==> src/rtl/core_v_mini_mcu_pkg.sv <==
// Pad ring side enumeration shared with the MCU top level.
package core_v_mini_mcu_pkg;

  typedef enum logic [1:0] {
    TOP    = 2'b00,
    RIGHT  = 2'b01,
    BOTTOM = 2'b10,
    LEFT   = 2'b11
  } pad_side_e;

endpackage

==> src/rtl/pad_cell_pkg.sv <==
// Shared types and attribute field offsets for the input pad cell filter.
package pad_cell_pkg;

  typedef enum logic [1:0] {
    NONE = 2'b00,
    RISE = 2'b01,
    FALL = 2'b10,
    BOTH = 2'b11
  } edge_mode_e;

  localparam int ATTR_FILT_EN  = 0;
  localparam int ATTR_INVERT   = 1;
  localparam int ATTR_EDGE_LSB = 2;
  localparam int ATTR_THR_LSB  = 4;

endpackage

==> src/rtl/pad_filt_channel.sv <==
// One input pad channel: synchroniser, debounce filter, polarity, edge pulse and sticky pending flag.
module pad_filt_channel
  import pad_cell_pkg::*;
#(
  parameter int SYNC_STAGES = 2,
  parameter int CNT_W       = 8
) (
  input  logic             clk,
  input  logic             rst,
  input  logic             pad,
  input  logic             filt_en,
  input  logic             invert,
  input  edge_mode_e       edge_mode,
  input  logic [CNT_W-1:0] thr,
  input  logic             edge_clr,
  output logic             pad_out,
  output logic             pad_sync,
  output logic             edge_pulse,
  output logic             edge_pending
);

  logic [SYNC_STAGES-1:0] sync_q;
  logic                   stable;
  logic                   stable_d;
  logic                   stable_q;
  logic [CNT_W-1:0]       count;
  logic [CNT_W-1:0]       count_d;
  logic [CNT_W-1:0]       eff_thr;
  logic [CNT_W:0]         count_inc;
  logic                   thr_hit;
  logic                   rise_raw;
  logic                   fall_raw;
  logic                   rise_q;
  logic                   fall_q;
  logic                   rise_en;
  logic                   fall_en;

  // Shift the raw pad value through the synchroniser chain.
  always_ff @(posedge clk) begin
    if (rst) begin
      sync_q <= '0;
    end else begin
      sync_q <= {sync_q[SYNC_STAGES-2:0], pad};
    end
  end

  assign pad_sync = sync_q[SYNC_STAGES-1];

  // A threshold of zero behaves as one; the extra counter bit keeps the compare wrap-free.
  assign eff_thr   = (thr == '0) ? CNT_W'(1) : thr;
  assign count_inc = {1'b0, count} + (CNT_W+1)'(1);
  assign thr_hit   = (count_inc >= {1'b0, eff_thr});

  // Debounce decision: accept a new level only after it persists eff_thr cycles.
  always_comb begin
    stable_d = stable;
    count_d  = count;
    if (!filt_en) begin
      stable_d = pad_sync;
      count_d  = '0;
    end else if (pad_sync == stable) begin
      count_d  = '0;
    end else if (thr_hit) begin
      stable_d = pad_sync;
      count_d  = '0;
    end else begin
      count_d  = count_inc[CNT_W-1:0];
    end
  end

  // Filter state, previous stable level for edge detection, and sticky pending flag.
  always_ff @(posedge clk) begin
    if (rst) begin
      stable       <= 1'b0;
      stable_q     <= 1'b0;
      count        <= '0;
      edge_pending <= 1'b0;
    end else begin
      stable       <= stable_d;
      stable_q     <= stable;
      count        <= count_d;
      edge_pending <= (edge_pending & ~edge_clr) | edge_pulse;
    end
  end

  assign pad_out  = stable ^ invert;
  assign rise_raw = stable & ~stable_q;
  assign fall_raw = ~stable & stable_q;

  // Edges are reported in pad_out polarity, so inversion swaps rise and fall.
  assign rise_q     = invert ? fall_raw : rise_raw;
  assign fall_q     = invert ? rise_raw : fall_raw;
  assign rise_en    = (edge_mode == RISE) || (edge_mode == BOTH);
  assign fall_en    = (edge_mode == FALL) || (edge_mode == BOTH);
  assign edge_pulse = (rise_q & rise_en) | (fall_q & fall_en);

endmodule

==> src/rtl/pad_cell_input_filt.sv <==
// Multi-channel input pad cell: per-channel synchronise, debounce, polarity and edge flagging.
module pad_cell_input_filt
  import pad_cell_pkg::*;
#(
  parameter int NCH         = 4,
  parameter int PADATTR     = 16,
  parameter int SYNC_STAGES = 2,
  parameter int CNT_W       = 8,
  parameter core_v_mini_mcu_pkg::pad_side_e SIDE = core_v_mini_mcu_pkg::TOP
) (
  input  logic                   clk_i,
  input  logic                   rst_i,
  input  logic [NCH-1:0]         pad_io,
  input  logic [NCH*PADATTR-1:0] pad_attributes_i,
  input  logic [NCH-1:0]         edge_clr_i,
  output logic [NCH-1:0]         pad_out_o,
  output logic [NCH-1:0]         pad_sync_o,
  output logic [NCH-1:0]         edge_o,
  output logic [NCH-1:0]         edge_pending_o
);

  if (SYNC_STAGES < 2) begin : g_bad_sync
    $error("pad_cell_input_filt: SYNC_STAGES must be at least 2");
  end
  if (CNT_W > PADATTR - ATTR_THR_LSB) begin : g_bad_cnt
    $error("pad_cell_input_filt: CNT_W must be at most PADATTR-4");
  end
  if (PADATTR < 12) begin : g_bad_attr
    $error("pad_cell_input_filt: PADATTR must be at least 12");
  end

  for (genvar k = 0; k < NCH; k++) begin : g_ch
    logic [PADATTR-1:0] attr;
    assign attr = pad_attributes_i[k*PADATTR +: PADATTR];

    if (PADATTR > ATTR_THR_LSB + CNT_W) begin : g_rsv
      logic unused_rsv;
      assign unused_rsv = ^attr[PADATTR-1:ATTR_THR_LSB+CNT_W];
    end

    pad_filt_channel #(
      .SYNC_STAGES (SYNC_STAGES),
      .CNT_W       (CNT_W)
    ) u_chan (
      .clk          (clk_i),
      .rst          (rst_i),
      .pad          (pad_io[k]),
      .filt_en      (attr[ATTR_FILT_EN]),
      .invert       (attr[ATTR_INVERT]),
      .edge_mode    (edge_mode_e'(attr[ATTR_EDGE_LSB +: 2])),
      .thr          (attr[ATTR_THR_LSB +: CNT_W]),
      .edge_clr     (edge_clr_i[k]),
      .pad_out      (pad_out_o[k]),
      .pad_sync     (pad_sync_o[k]),
      .edge_pulse   (edge_o[k]),
      .edge_pending (edge_pending_o[k])
    );
  end

endmodule

==> config.mk <==
export PLATFORM = asap7
export DESIGN_NAME = pad_cell_input_filt
export DESIGN_NICKNAME = d
export VERILOG_FILES = /design/src/rtl/core_v_mini_mcu_pkg.sv /design/src/rtl/pad_cell_pkg.sv /design/src/rtl/pad_filt_channel.sv /design/src/rtl/pad_cell_input_filt.sv
export SDC_FILE = /design/constraint.sdc
export NUM_CORES = 1
export LEC_CHECK = 0
export BUFFER_PORTS_ARGS = -buffer_cell BUFx3_ASAP7_75t_R
export CELL_PAD_IN_SITES_DETAIL_PLACEMENT = 0
export CELL_PAD_IN_SITES_GLOBAL_PLACEMENT = 1
export CORE_ASPECT_RATIO = 1.4
export CORE_MARGIN = 0.75
export CORE_UTILIZATION = 43
export CORNER = TC
export DETAILED_ROUTE_END_ITERATION = 6
export HOLD_SLACK_MARGIN = 5.0
export PLACE_DENSITY_LB_ADDON = 0.1
export SYNTH_ARGS = -nofsm -noshare
export SYNTH_HDL_FRONTEND = slang
export SYNTH_SLANG_ARGS = --single-unit
==> constraint.sdc <==
# times in ps, capacitances in fF
create_clock -name clk_i -period 490 [get_ports clk_i]
set_input_delay 98 -clock clk_i [delete_from_list [all_inputs] [get_ports clk_i]]
set_output_delay 98 -clock clk_i [all_outputs]
set_load 2 [all_outputs]
==> results of run 1 <==
[registers in the layout (all words and copies together), names as in the netlist]
signal and count:
g_ch.u_chan.edge_pending 4, g_ch.u_chan.sync_q 8, g_ch.u_chan.stable 4, g_ch.u_chan.stable_q 4, g_ch.u_chan.count 32
[final timing paths]
path                                 start                        to  slack, ps  cells past startpoint
hold / removal    g_ch[2].u_chan.sync_q[0]  g_ch[2].u_chan.sync_q[1]         49                      1
setup / recovery   g_ch[1].u_chan.count[1]   g_ch[1].u_chan.count[6]         75                      9
setup reg to reg   g_ch[1].u_chan.count[1]   g_ch[1].u_chan.count[6]         75                      9
hold reg to reg   g_ch[2].u_chan.sync_q[0]  g_ch[2].u_chan.sync_q[1]         49                      1
[cell usage in the layout (no fill, tap or decap), drive strengths merged, types with 11 or more instances in the layout]
cell    Yosys  final
DFFHQN     52     52
AO21       24     24
INV        54     55
XOR2       13     13
AND2       41     41
OAI21      13     13
OA211      16     16
XNOR2      19     19
OA21       11     11
OR3        17     17
NOR2       20     20
BUF        36     87
AND3       23     23
[where the power goes]
| part | switching, mW | leakage [nW] | total, mW | internal [mW] |
|---|---|---|---|---|
| combinational | 0.0160 | 41.2 | 0.0391 | 0.0231 |
| clock | 0.0409 | 1.51 | 0.0831 | 0.0422 |
| sequential | 0.00156 | 11.4 | 0.128 | 0.126 |
[worst register-to-register path, stage delays in order (launching register included)]
cell and delay, ps:
DFFHQNx1 77, OR5x1 55, OR3x1 39, INVx1 18
FAx1 44, AO211x2 33, OA211x2 26, OA31x2 33
AND3x1 46, AND3x1 32
[through the flow]
| step | hold slack [ps] | setup slack (ps) | std cells |
|---|---|---|---|
| after CTS | 48.7 | 75.6 | 555 |
| after floorplan | 48.9 | 70.1 | 409 |
| final | 48.6 | 75.5 | 555 |
| after global placement | 49.1 | 79.7 | 547 |
| after detailed placement | 49.2 | 76.7 | 547 |
| after global routing | 47.8 | 59.6 | 555 |
[final cells by class]
cell class	count	area, sq um	area share [%]
clock buffer	7	1.02	1.75
sequential	52	15.2	26.0
timing repair buffer	80	7.00	12.0
clock inverter	1	0.102	0.175
multi-input combinational	267	30.0	51.4
tap	94	2.74	4.70
inverter	54	2.36	4.05
[per-layer routing]
layer / vias to the layer above / wire length, um / global-route usage, %
M5: 0 / 35 / 2.58
M1: 1454 / - / -
M2: 1774 / 324 / 14.3
M3: 121 / 423 / 14.3
M7: - / 0 / 0
M6: 0 / 0 / 0
M4: 45 / 50 / 1.89
[cell families after synthesis]
logic type      synth area share [%]
compound gates                  22.9
flops                           30.0
simple gates                    24.8
buf+inv                         10.6
fa+ha+maj                       1.47
xor+xnor                        10.2
==> flow_summary.ini, run 1 <==
[run_status]
status = finished clean

[final_layout]
drive_above_1_share_pct = 44.7
nFillCells = 658
syn2layout_area_growth_pct = 15.6
finalNetCount = 537
fin_util_pct = 50.4
n_antenna_cell = 0
fin_area_sq_um = 58.4

[timing]
hold_viol = 0
tns_ps = 0
fin_crit_sh_pct = 84.6
period_needed_ps = 415
rsz0062_at_grt = false
fin_skew_ps = 3.60
clock.fmax_ghz = 2.41
finalMaxSlewViolations = 0
setup_viol = 0
max-slew-margin-rel_pct = 73.0
tightest_slew_ps = 86.5

[power]
p_leak_nw = 54.2
p_total_mw = 0.250
p_per_area_mw_per_mm2 = 4290
irDropWorstVdd_uv = 1890

[logic_synthesis]
ys_ff_latch = 52
synth.avg_cell_area_sq_um = 0.123
ys_types = 36
yosysTopAreaCell = DFFHQNx1
synthCells = 409
synthTopCellsByCount = INVx1 (54), DFFHQNx1 (52), AND2x2 (36), AO21x1 (24), BUFx2 (24)
synth_area_sq_um = 50.5
synth.area.top_cells = DFFHQNx1 (30%), AND2x2 (6.2%), XNOR2x2 (6.0%)
ys_seq_area_share_pct = 30.0
yosysMostFrequentCell = INVx1
synth_flop_cell = DFFHQNx1
syn-num-nets = 486
ys_warn_count = 1
synth_top_area_share_pct = 30.0
synthArstFlopShare_pct = 0

[setup_path]
critPathLaunchType = flop
crit_type = reg2reg
worstPathMaxFanout = 8
cp-end-kind = flop
cpPeakStageDelay_ps = 77
crit_required_ps = 537
path_cells = OR5x1 -> OR3x1 -> INVx1 -> FAx1 -> AO211x2 -> OA211x2 -> OA31x2 -> AND3x1 -> AND3x1
slowest_stage = DFFHQNx1
cpMostUsedCell = AND3x1
cp_top_family = simple AND/OR/NAND/NOR gates
cp_data_arrival_time_ps = 462
crit_buf_inv = 1

[detailed_routing]
firstDrtPassIters = 2
num_vias = 3394
drt_iter0_drc = 34
drt_wl_total_um = 834
wl_per_cell_um = 1.50
drcViolationCount = 0
ant_nets = 0
vias_per_cell = 6.12

[global_route]
grt.overflow.total = 0
grt_pass1_vias = 3417
grt_pass1_wl_mm = 1.40
grt_max_degree = 17
grt_usage_pct = 6.83

[clock_network]
cts_buffer_depth = 2
cts_setup_buffers = 0
post_cts_resized = 0
cts_made_buffers = 5
cts_max_level = 2
cts_root_buf = BUFx4
postCtsHoldBufs = 0
clk_pin_slew_ps = 30
worstSkewPairLatency_ps = 59
cts_tree = built
clock-sinks = 52

[die]
fp.dieH_um = 14.3
start_util_pct = 43.6
core_sq_um = 116
die_w_um = 10.7
ios = 90
row_count = 47
die_area_sq_um = 153

[min_path]
hp-class = reg2reg

[placed_design]
dpl.hpwl_um = 692
postPlaceCellArea_sq_um = 57.2
io_buffer_count = 73
place.gp.congestion = 0.544

[run]
cap_violations = 0
(Power assumes the default switching activity.)
==> inputs of run 2 (changes only) <==
ABC_AREA = 1   (was default)
clock period = 430 ps   (was 490 ps; I/O delays follow)
==> run 2 against run 1 <==
  * Sequential share of layout area fell by 1.8 points
  * Clock skew fell by 0.14 ps
  * Flip-flop and latch count did not move
  * Total power rose by 12%
  * Clock power fell by 9.9%
  * Clock-buffer cell count rose by 1
  * Synthesized area rose by 7.1%
  * Critical path depth rose by 2
  * First-iteration DRC count rose by 21%
  * Sequential power rose by 16%
  * Wire length fell by 0.60%
  * Final area rose by 7.3%
  * Critical path type unchanged
  * Critical endpoint is now g_ch[3].u_chan.count[2]
  * Largest cell class unchanged
  * Largest power group unchanged
  * Highest routed layer unchanged
==> flow_summary.ini, run 2 <==
[clock_network]
cts_setup_buffers = 0
post_cts_resized = 0
worstSkewPairLatency_ps = 58
cts_root_buf = BUFx4
postCtsHoldBufs = 0
cts_max_level = 2
clock-sinks = 52
cts_made_buffers = 5
cts_buffer_depth = 2
clk_pin_slew_ps = 28
cts_tree = built

[detailed_routing]
drcViolationCount = 0
drt_wl_total_um = 829
wl_per_cell_um = 1.34
wl_m4_um = 37
ant_nets = 0
vias_per_cell = 5.50
num_vias = 3410
drt-m2-wl_um = 316
routed-wl-m3_um = 437
drt_iter0_drc = 41
firstDrtPassIters = 2

[logic_synthesis]
synthCells = 463
ys_seq_area_share_pct = 28.0
yosysMostFrequentCell = INVx1
ys_warn_count = 1
ys_types = 32
synth_area_sq_um = 54.1
synth.avg_cell_area_sq_um = 0.117
ys_ff_latch = 52
syn-num-nets = 540
synth.area.top_cells = DFFHQNx1 (28%), NOR2x1 (12%), INVx1 (6.7%)
synth_flop_cell = DFFHQNx1
synthTopCellsByCount = INVx1 (83), NOR2x1 (75), DFFHQNx1 (52), AND2x2 (37), NAND2x1 (33)
synthArstFlopShare_pct = 0
yosysTopAreaCell = DFFHQNx1
synth_top_area_share_pct = 28.0

[global_route]
grt_pass1_wl_mm = 1.44
grt.overflow.total = 0
grt_usage_pct = 6.77
grt_max_degree = 15
grt_pass1_vias = 3567

[setup_path]
r2r-start = g_ch[3].u_chan.count[0]
cp_top_family = simple AND/OR/NAND/NOR gates
cpMostUsedCell = NOR2x2
crit_required_ps = 487
worstPathMaxFanout = 6
cpPeakStageDelay_ps = 80
path_cells = NOR2x2 -> NAND2x2 -> NOR2x2 -> AND2x6 -> FAx1 -> AO21x1 -> NOR2x1 -> INVx1 -> OAI21x1 -> NOR2x2 -> AND2x2
crit_type = reg2reg
cp-end-kind = flop
cp_data_arrival_time_ps = 431
startpoint = g_ch[3].u_chan.count[0]
slowest_stage = DFFHQNx1
crit_buf_inv = 1
critPathLaunchType = flop

[final_layout]
drive_above_1_share_pct = 34.7
largest_registers = g_ch.u_chan.count: 32 flops, g_ch.u_chan.sync_q: 8 flops
final_cell_mix = INVx1 (83), NOR2x1 (75), BUFx3 (75)
largest-register = g_ch.u_chan.count
final_common_cell = INVx1
largest_register_ff_count = 32
nFillCells = 720
finalNetCount = 600
syn2layout_area_growth_pct = 15.8
n_antenna_cell = 0

[timing]
fin_crit_sh_pct = 86.9
setup_ws_ps = 56.3
clock.fmax_ghz = 2.68
max-slew-margin-rel_pct = 79.9
fin_skew_ps = 3.46
rsz0062_at_grt = false
tns_ps = 0
period_needed_ps = 374
hold_viol = 0
finalMaxSlewViolations = 0
setup_viol = 0
tightest_slew_ps = 64.5

[die]
core_sq_um = 122
ios = 90
die_area_sq_um = 162
die_w_um = 11.0
start_util_pct = 44.2
fp.dieH_um = 14.8
row_count = 48

[power]
p_int_mw = 0.204
p_per_area_mw_per_mm2 = 4460
p_total_mw = 0.280
irDropWorstVdd_uv = 1820
p_sw_mw = 0.0752
p_leak_nw = 53.5
p_seq_share_pct = 53.3
pwr-share-comb_pct = 19.9
swShare_pct = 26.9
pwr-share-clk_pct = 26.8

[run]
cap_violations = 0

[min_path]
hp-class = in2reg
worstHoldStart = pad_io[1]

[placed_design]
place.gp.congestion = 0.521
io_buffer_count = 73
place_ws_ps = 54.4
dpl.hpwl_um = 717

[run_status]
status = finished clean
==> run 2: cell count changes in the layout (fill, tap and decap cells not counted), moves of 6 or more <==
cell and change:
OR3x1 -12, NAND2x1 +23, NOR3x1 +6, NAND3x1 +9, NOR2x1 +55, AOI21x1 +11, AO21x1 -14, AND3x1 -16
NOR2x2 +10, XNOR2x2 -13, INVx1 +29, OA211x2 -10, OR4x1 -8, OAI21x1 +18
==> run 2: logic make-up after synthesis <==
logic type,after synthesis,synth area share (%)
XOR/XNOR,25,7.49
buffers and inverters,105,9.67
flip-flops,52,28.0
AO/OA/AOI/OAI,83,17.4
AND/OR/NAND/NOR,194,36.1
adder cells (fa/ha/maj),4,1.37
==> run 2: worst reg2reg max path, delay by kind of cell, from the launching register on <==
kind | cells | stage delay (ps)
AOI/OAI and AO/OA | 2 | 62
adders and majority gates | 1 | 43
buffers and inverters | 1 | 12
DFF | 1 | 80
and+or+nand+nor | 7 | 175
==> run 2: per-stage QoR <==
stage	area [sq um]	util [%]	cells	hold slack, ps
floorplan	54.1	-	463	48.9
global placement	61.9	50.5	612	49.0
detailed placement	61.9	50.5	612	49.2
CTS	62.6	51.1	620	40.7
global route	62.6	51.1	620	39.3
finish	62.6	51.1	620	42.8
==> run 2: final cells by class <==
type | count | area [sq um] | area share (%)
repair buffers | 75 | 6.56 | 10.5
flip-flops and latches | 52 | 15.2 | 24.2
well taps | 96 | 2.80 | 4.47
clock buffers | 8 | 0.773 | 1.23
multi-input cells | 306 | 33.7 | 53.8
inverters | 83 | 3.63 | 5.80
==> run 2: final timing paths <==
check / slack, ps / to / cells past startpoint
worst min register to register: 47 / g_ch[2].u_chan.sync_q[1] / 1
worst min-delay path: 43 / g_ch[1].u_chan.sync_q[0] / 2
worst max-delay path: 56 / g_ch[3].u_chan.count[2] / 11
worst max register to register: 56 / g_ch[3].u_chan.count[2] / 11
==> run 2: routing by layer <==
metal / global-route usage (%) / part of all wire (%) / vias up
M1: - / - / 1519
M5: 2.35 / 4.5 / 0
M7: 0 / 0 / -
M4: 1.77 / 4.5 / 42
M3: 15.4 / 53 / 96
M2: 13.1 / 38 / 1753
M6: 0 / 0 / 0
==> run 2: power by group through the flow <==
stage | sequential (mW) | clock, mW | combinational, mW
2_1_floorplan | 0.154 | 0 | 0.0375
3_3_place_gp | 0.155 | 0 | 0.0559
3_5_place_dp | 0.155 | 0 | 0.0563
4_1_cts | 0.149 | 0.0773 | 0.0564
5_1_grt | 0.149 | 0.0806 | 0.0589
6_report | 0.149 | 0.0749 | 0.0557
==> inputs of run 3 (changes only) <==
CORE_UTILIZATION = 39   (was 43)
GPL_ROUTABILITY_DRIVEN = 0   (was default)
PLACE_DENSITY = 0.91   (was default)
PLACE_DENSITY_LB_ADDON = default   (was 0.1)
clock period = 310 ps   (was 430 ps; I/O delays follow)
==> run 3 against run 2 <==
  * The run now ends with setup timing unresolved
  * Wire length grew 8.1%
  * Core utilization shrank 2.0 points
  * Clock-buffer cell count shrank 1
  * Critical endpoint is now g_ch[1].u_chan.count[5]
  * Largest cell class unchanged
  * Largest power group unchanged
==> flow_summary.ini, run 3 (same netlist as run 2, synthesis figures left out) <==
[power]
p_leak_nw = 62.6
irDropWorstVdd_uv = 1740
p_per_area_mw_per_mm2 = 5880
p_total_mw = 0.396

[detailed_routing]
vias_per_cell = 5.46
drt_wl_total_um = 896
wl_per_cell_um = 1.34
drcViolationCount = 0
drt_iter0_drc = 20
num_vias = 3642
ant_nets = 0
firstDrtPassIters = 3

[run]
cap_violations = 0

[final_layout]
largest_registers = g_ch.u_chan.count: 32 flops, g_ch.u_chan.sync_q: 8 flops
fin_util_pct = 49.2
largest_register_ff_count = 32
fin_area_sq_um = 67.3
final_cell_mix = BUFx3 (116), INVx1 (77), NOR2x1 (69)
nFillCells = 752
syn2layout_area_growth_pct = 24.3
finalNetCount = 642
final_cells = 667
largest-register = g_ch.u_chan.count
final_common_cell = BUFx3
drive_above_1_share_pct = 42.7
n_antenna_cell = 0

[timing]
finalMaxSlewViolations = 0
setup_viol = 22
fin_skew_ps = 3.65
holdWs_ps = 19.0
period_needed_ps = 329
rsz0062_at_grt = true
setup_ws_ps = -18.7
clock.fmax_ghz = 3.04
tns_ps = -199
max-slew-margin-rel_pct = 82.8
fin_crit_sh_pct = 106
tightest_slew_ps = 55.0
hold_viol = 0

[placed_design]
dpl.hpwl_um = 771
postPlaceCellArea_sq_um = 64.9
io_buffer_count = 73
place_ws_ps = -23.8
dp.cells = 648

[global_route]
grt_max_degree = 15
grt_usage_pct = 6.44
grt_pass1_wl_mm = 1.53
grt_pass1_vias = 3831
grt.overflow.total = 0

[die]
row_count = 51
start_util_pct = 39.5
ios = 90
die_w_um = 11.5
fp.dieH_um = 15.4
core_sq_um = 137
die_area_sq_um = 177

[setup_path]
crit_type = reg2reg
worstPathMaxFanout = 8
cp-end-kind = flop
cp_data_arrival_time_ps = 378
critPathLaunchType = flop
r2r_setup_slack_ps = -19
crit_required_ps = 360

[clock_network]
cts_tree = built
cts_root_buf = BUFx4
postCtsHoldBufs = 0
cts_max_level = 2
cts_made_buffers = 5
worstSkewPairLatency_ps = 58
clock-sinks = 52
cts_buffer_depth = 2
clk_pin_slew_ps = 27

[run_status]
status = complete, but fails checks
violations = setup timing

[min_path]
hp-class = in2reg
## run 3: cell count changes in the layout (fill, tap and decap cells not counted), moves of 3 or more
cell and delta:
NAND2x2 +3, NOR2x1 -6, DFFHQNx2 +3, INVx2 +6, DFFHQNx1 -3, INVx1 -6
NAND2x1 -3, NOR2x2 +6, BUFx3 +41
## run 3: cell type report
| class | instances | area (sq um) | area share, % |
|---|---|---|---|
| multi-input combinational | 306 | 34.3 | 51.0 |
| sequential | 52 | 15.2 | 22.6 |
| timing repair buffer | 117 | 10.3 | 15.3 |
| inverter | 83 | 3.72 | 5.53 |
| tap | 102 | 2.97 | 4.42 |
| clock buffer | 7 | 0.787 | 1.17 |
## run 3: power by group
part	switching, mW	internal, mW	total (mW)	leakage (nW)
logic	0.0403	0.0434	0.0838	50.0
registers	0.00367	0.202	0.206	11.7
clock network	0.0598	0.0461	0.106	0.972
total	0.104	0.292	0.396	62.6
## run 3: worst max-delay path, stage by stage (launching register included)
cell and delay, ps:
DFFHQNx1 59, NOR2x1 24, NAND2x2 13, OR4x1 37, INVx1 16, FAx1 39, INVx1 16, OAI21x1 12
NOR2x1 15, AOI21x1 16, OAI21x1 23, NOR2x2 23, AND2x2 25
## run 3: repair_timing
item                                    4_1_cts  5_1_grt
setup buffers                                 5        7
endpoints found under the setup margin       28       40
pin swaps                                     8       18
gates resized for setup                       1       12
## run 3: layer usage
layer | global-route usage (%) | wire length, um
M2 | 12.3 | 325
M3 | 14.7 | 488
M4 | 1.74 | 46
M5 | 2.10 | 36
M6 | 0 | 0
M7 | 0 | 0
## run 3: worst paths after layout
kind / startpoint / endpoint / cells past startpoint
max reg2reg: g_ch[1].u_chan.count[2] / g_ch[1].u_chan.count[5] / 12
min reg2reg: g_ch[0].u_chan.sync_q[0] / g_ch[0].u_chan.sync_q[1] / 1
max: g_ch[1].u_chan.count[2] / g_ch[1].u_chan.count[5] / 12
min: pad_io[1] / g_ch[1].u_chan.sync_q[0] / 2
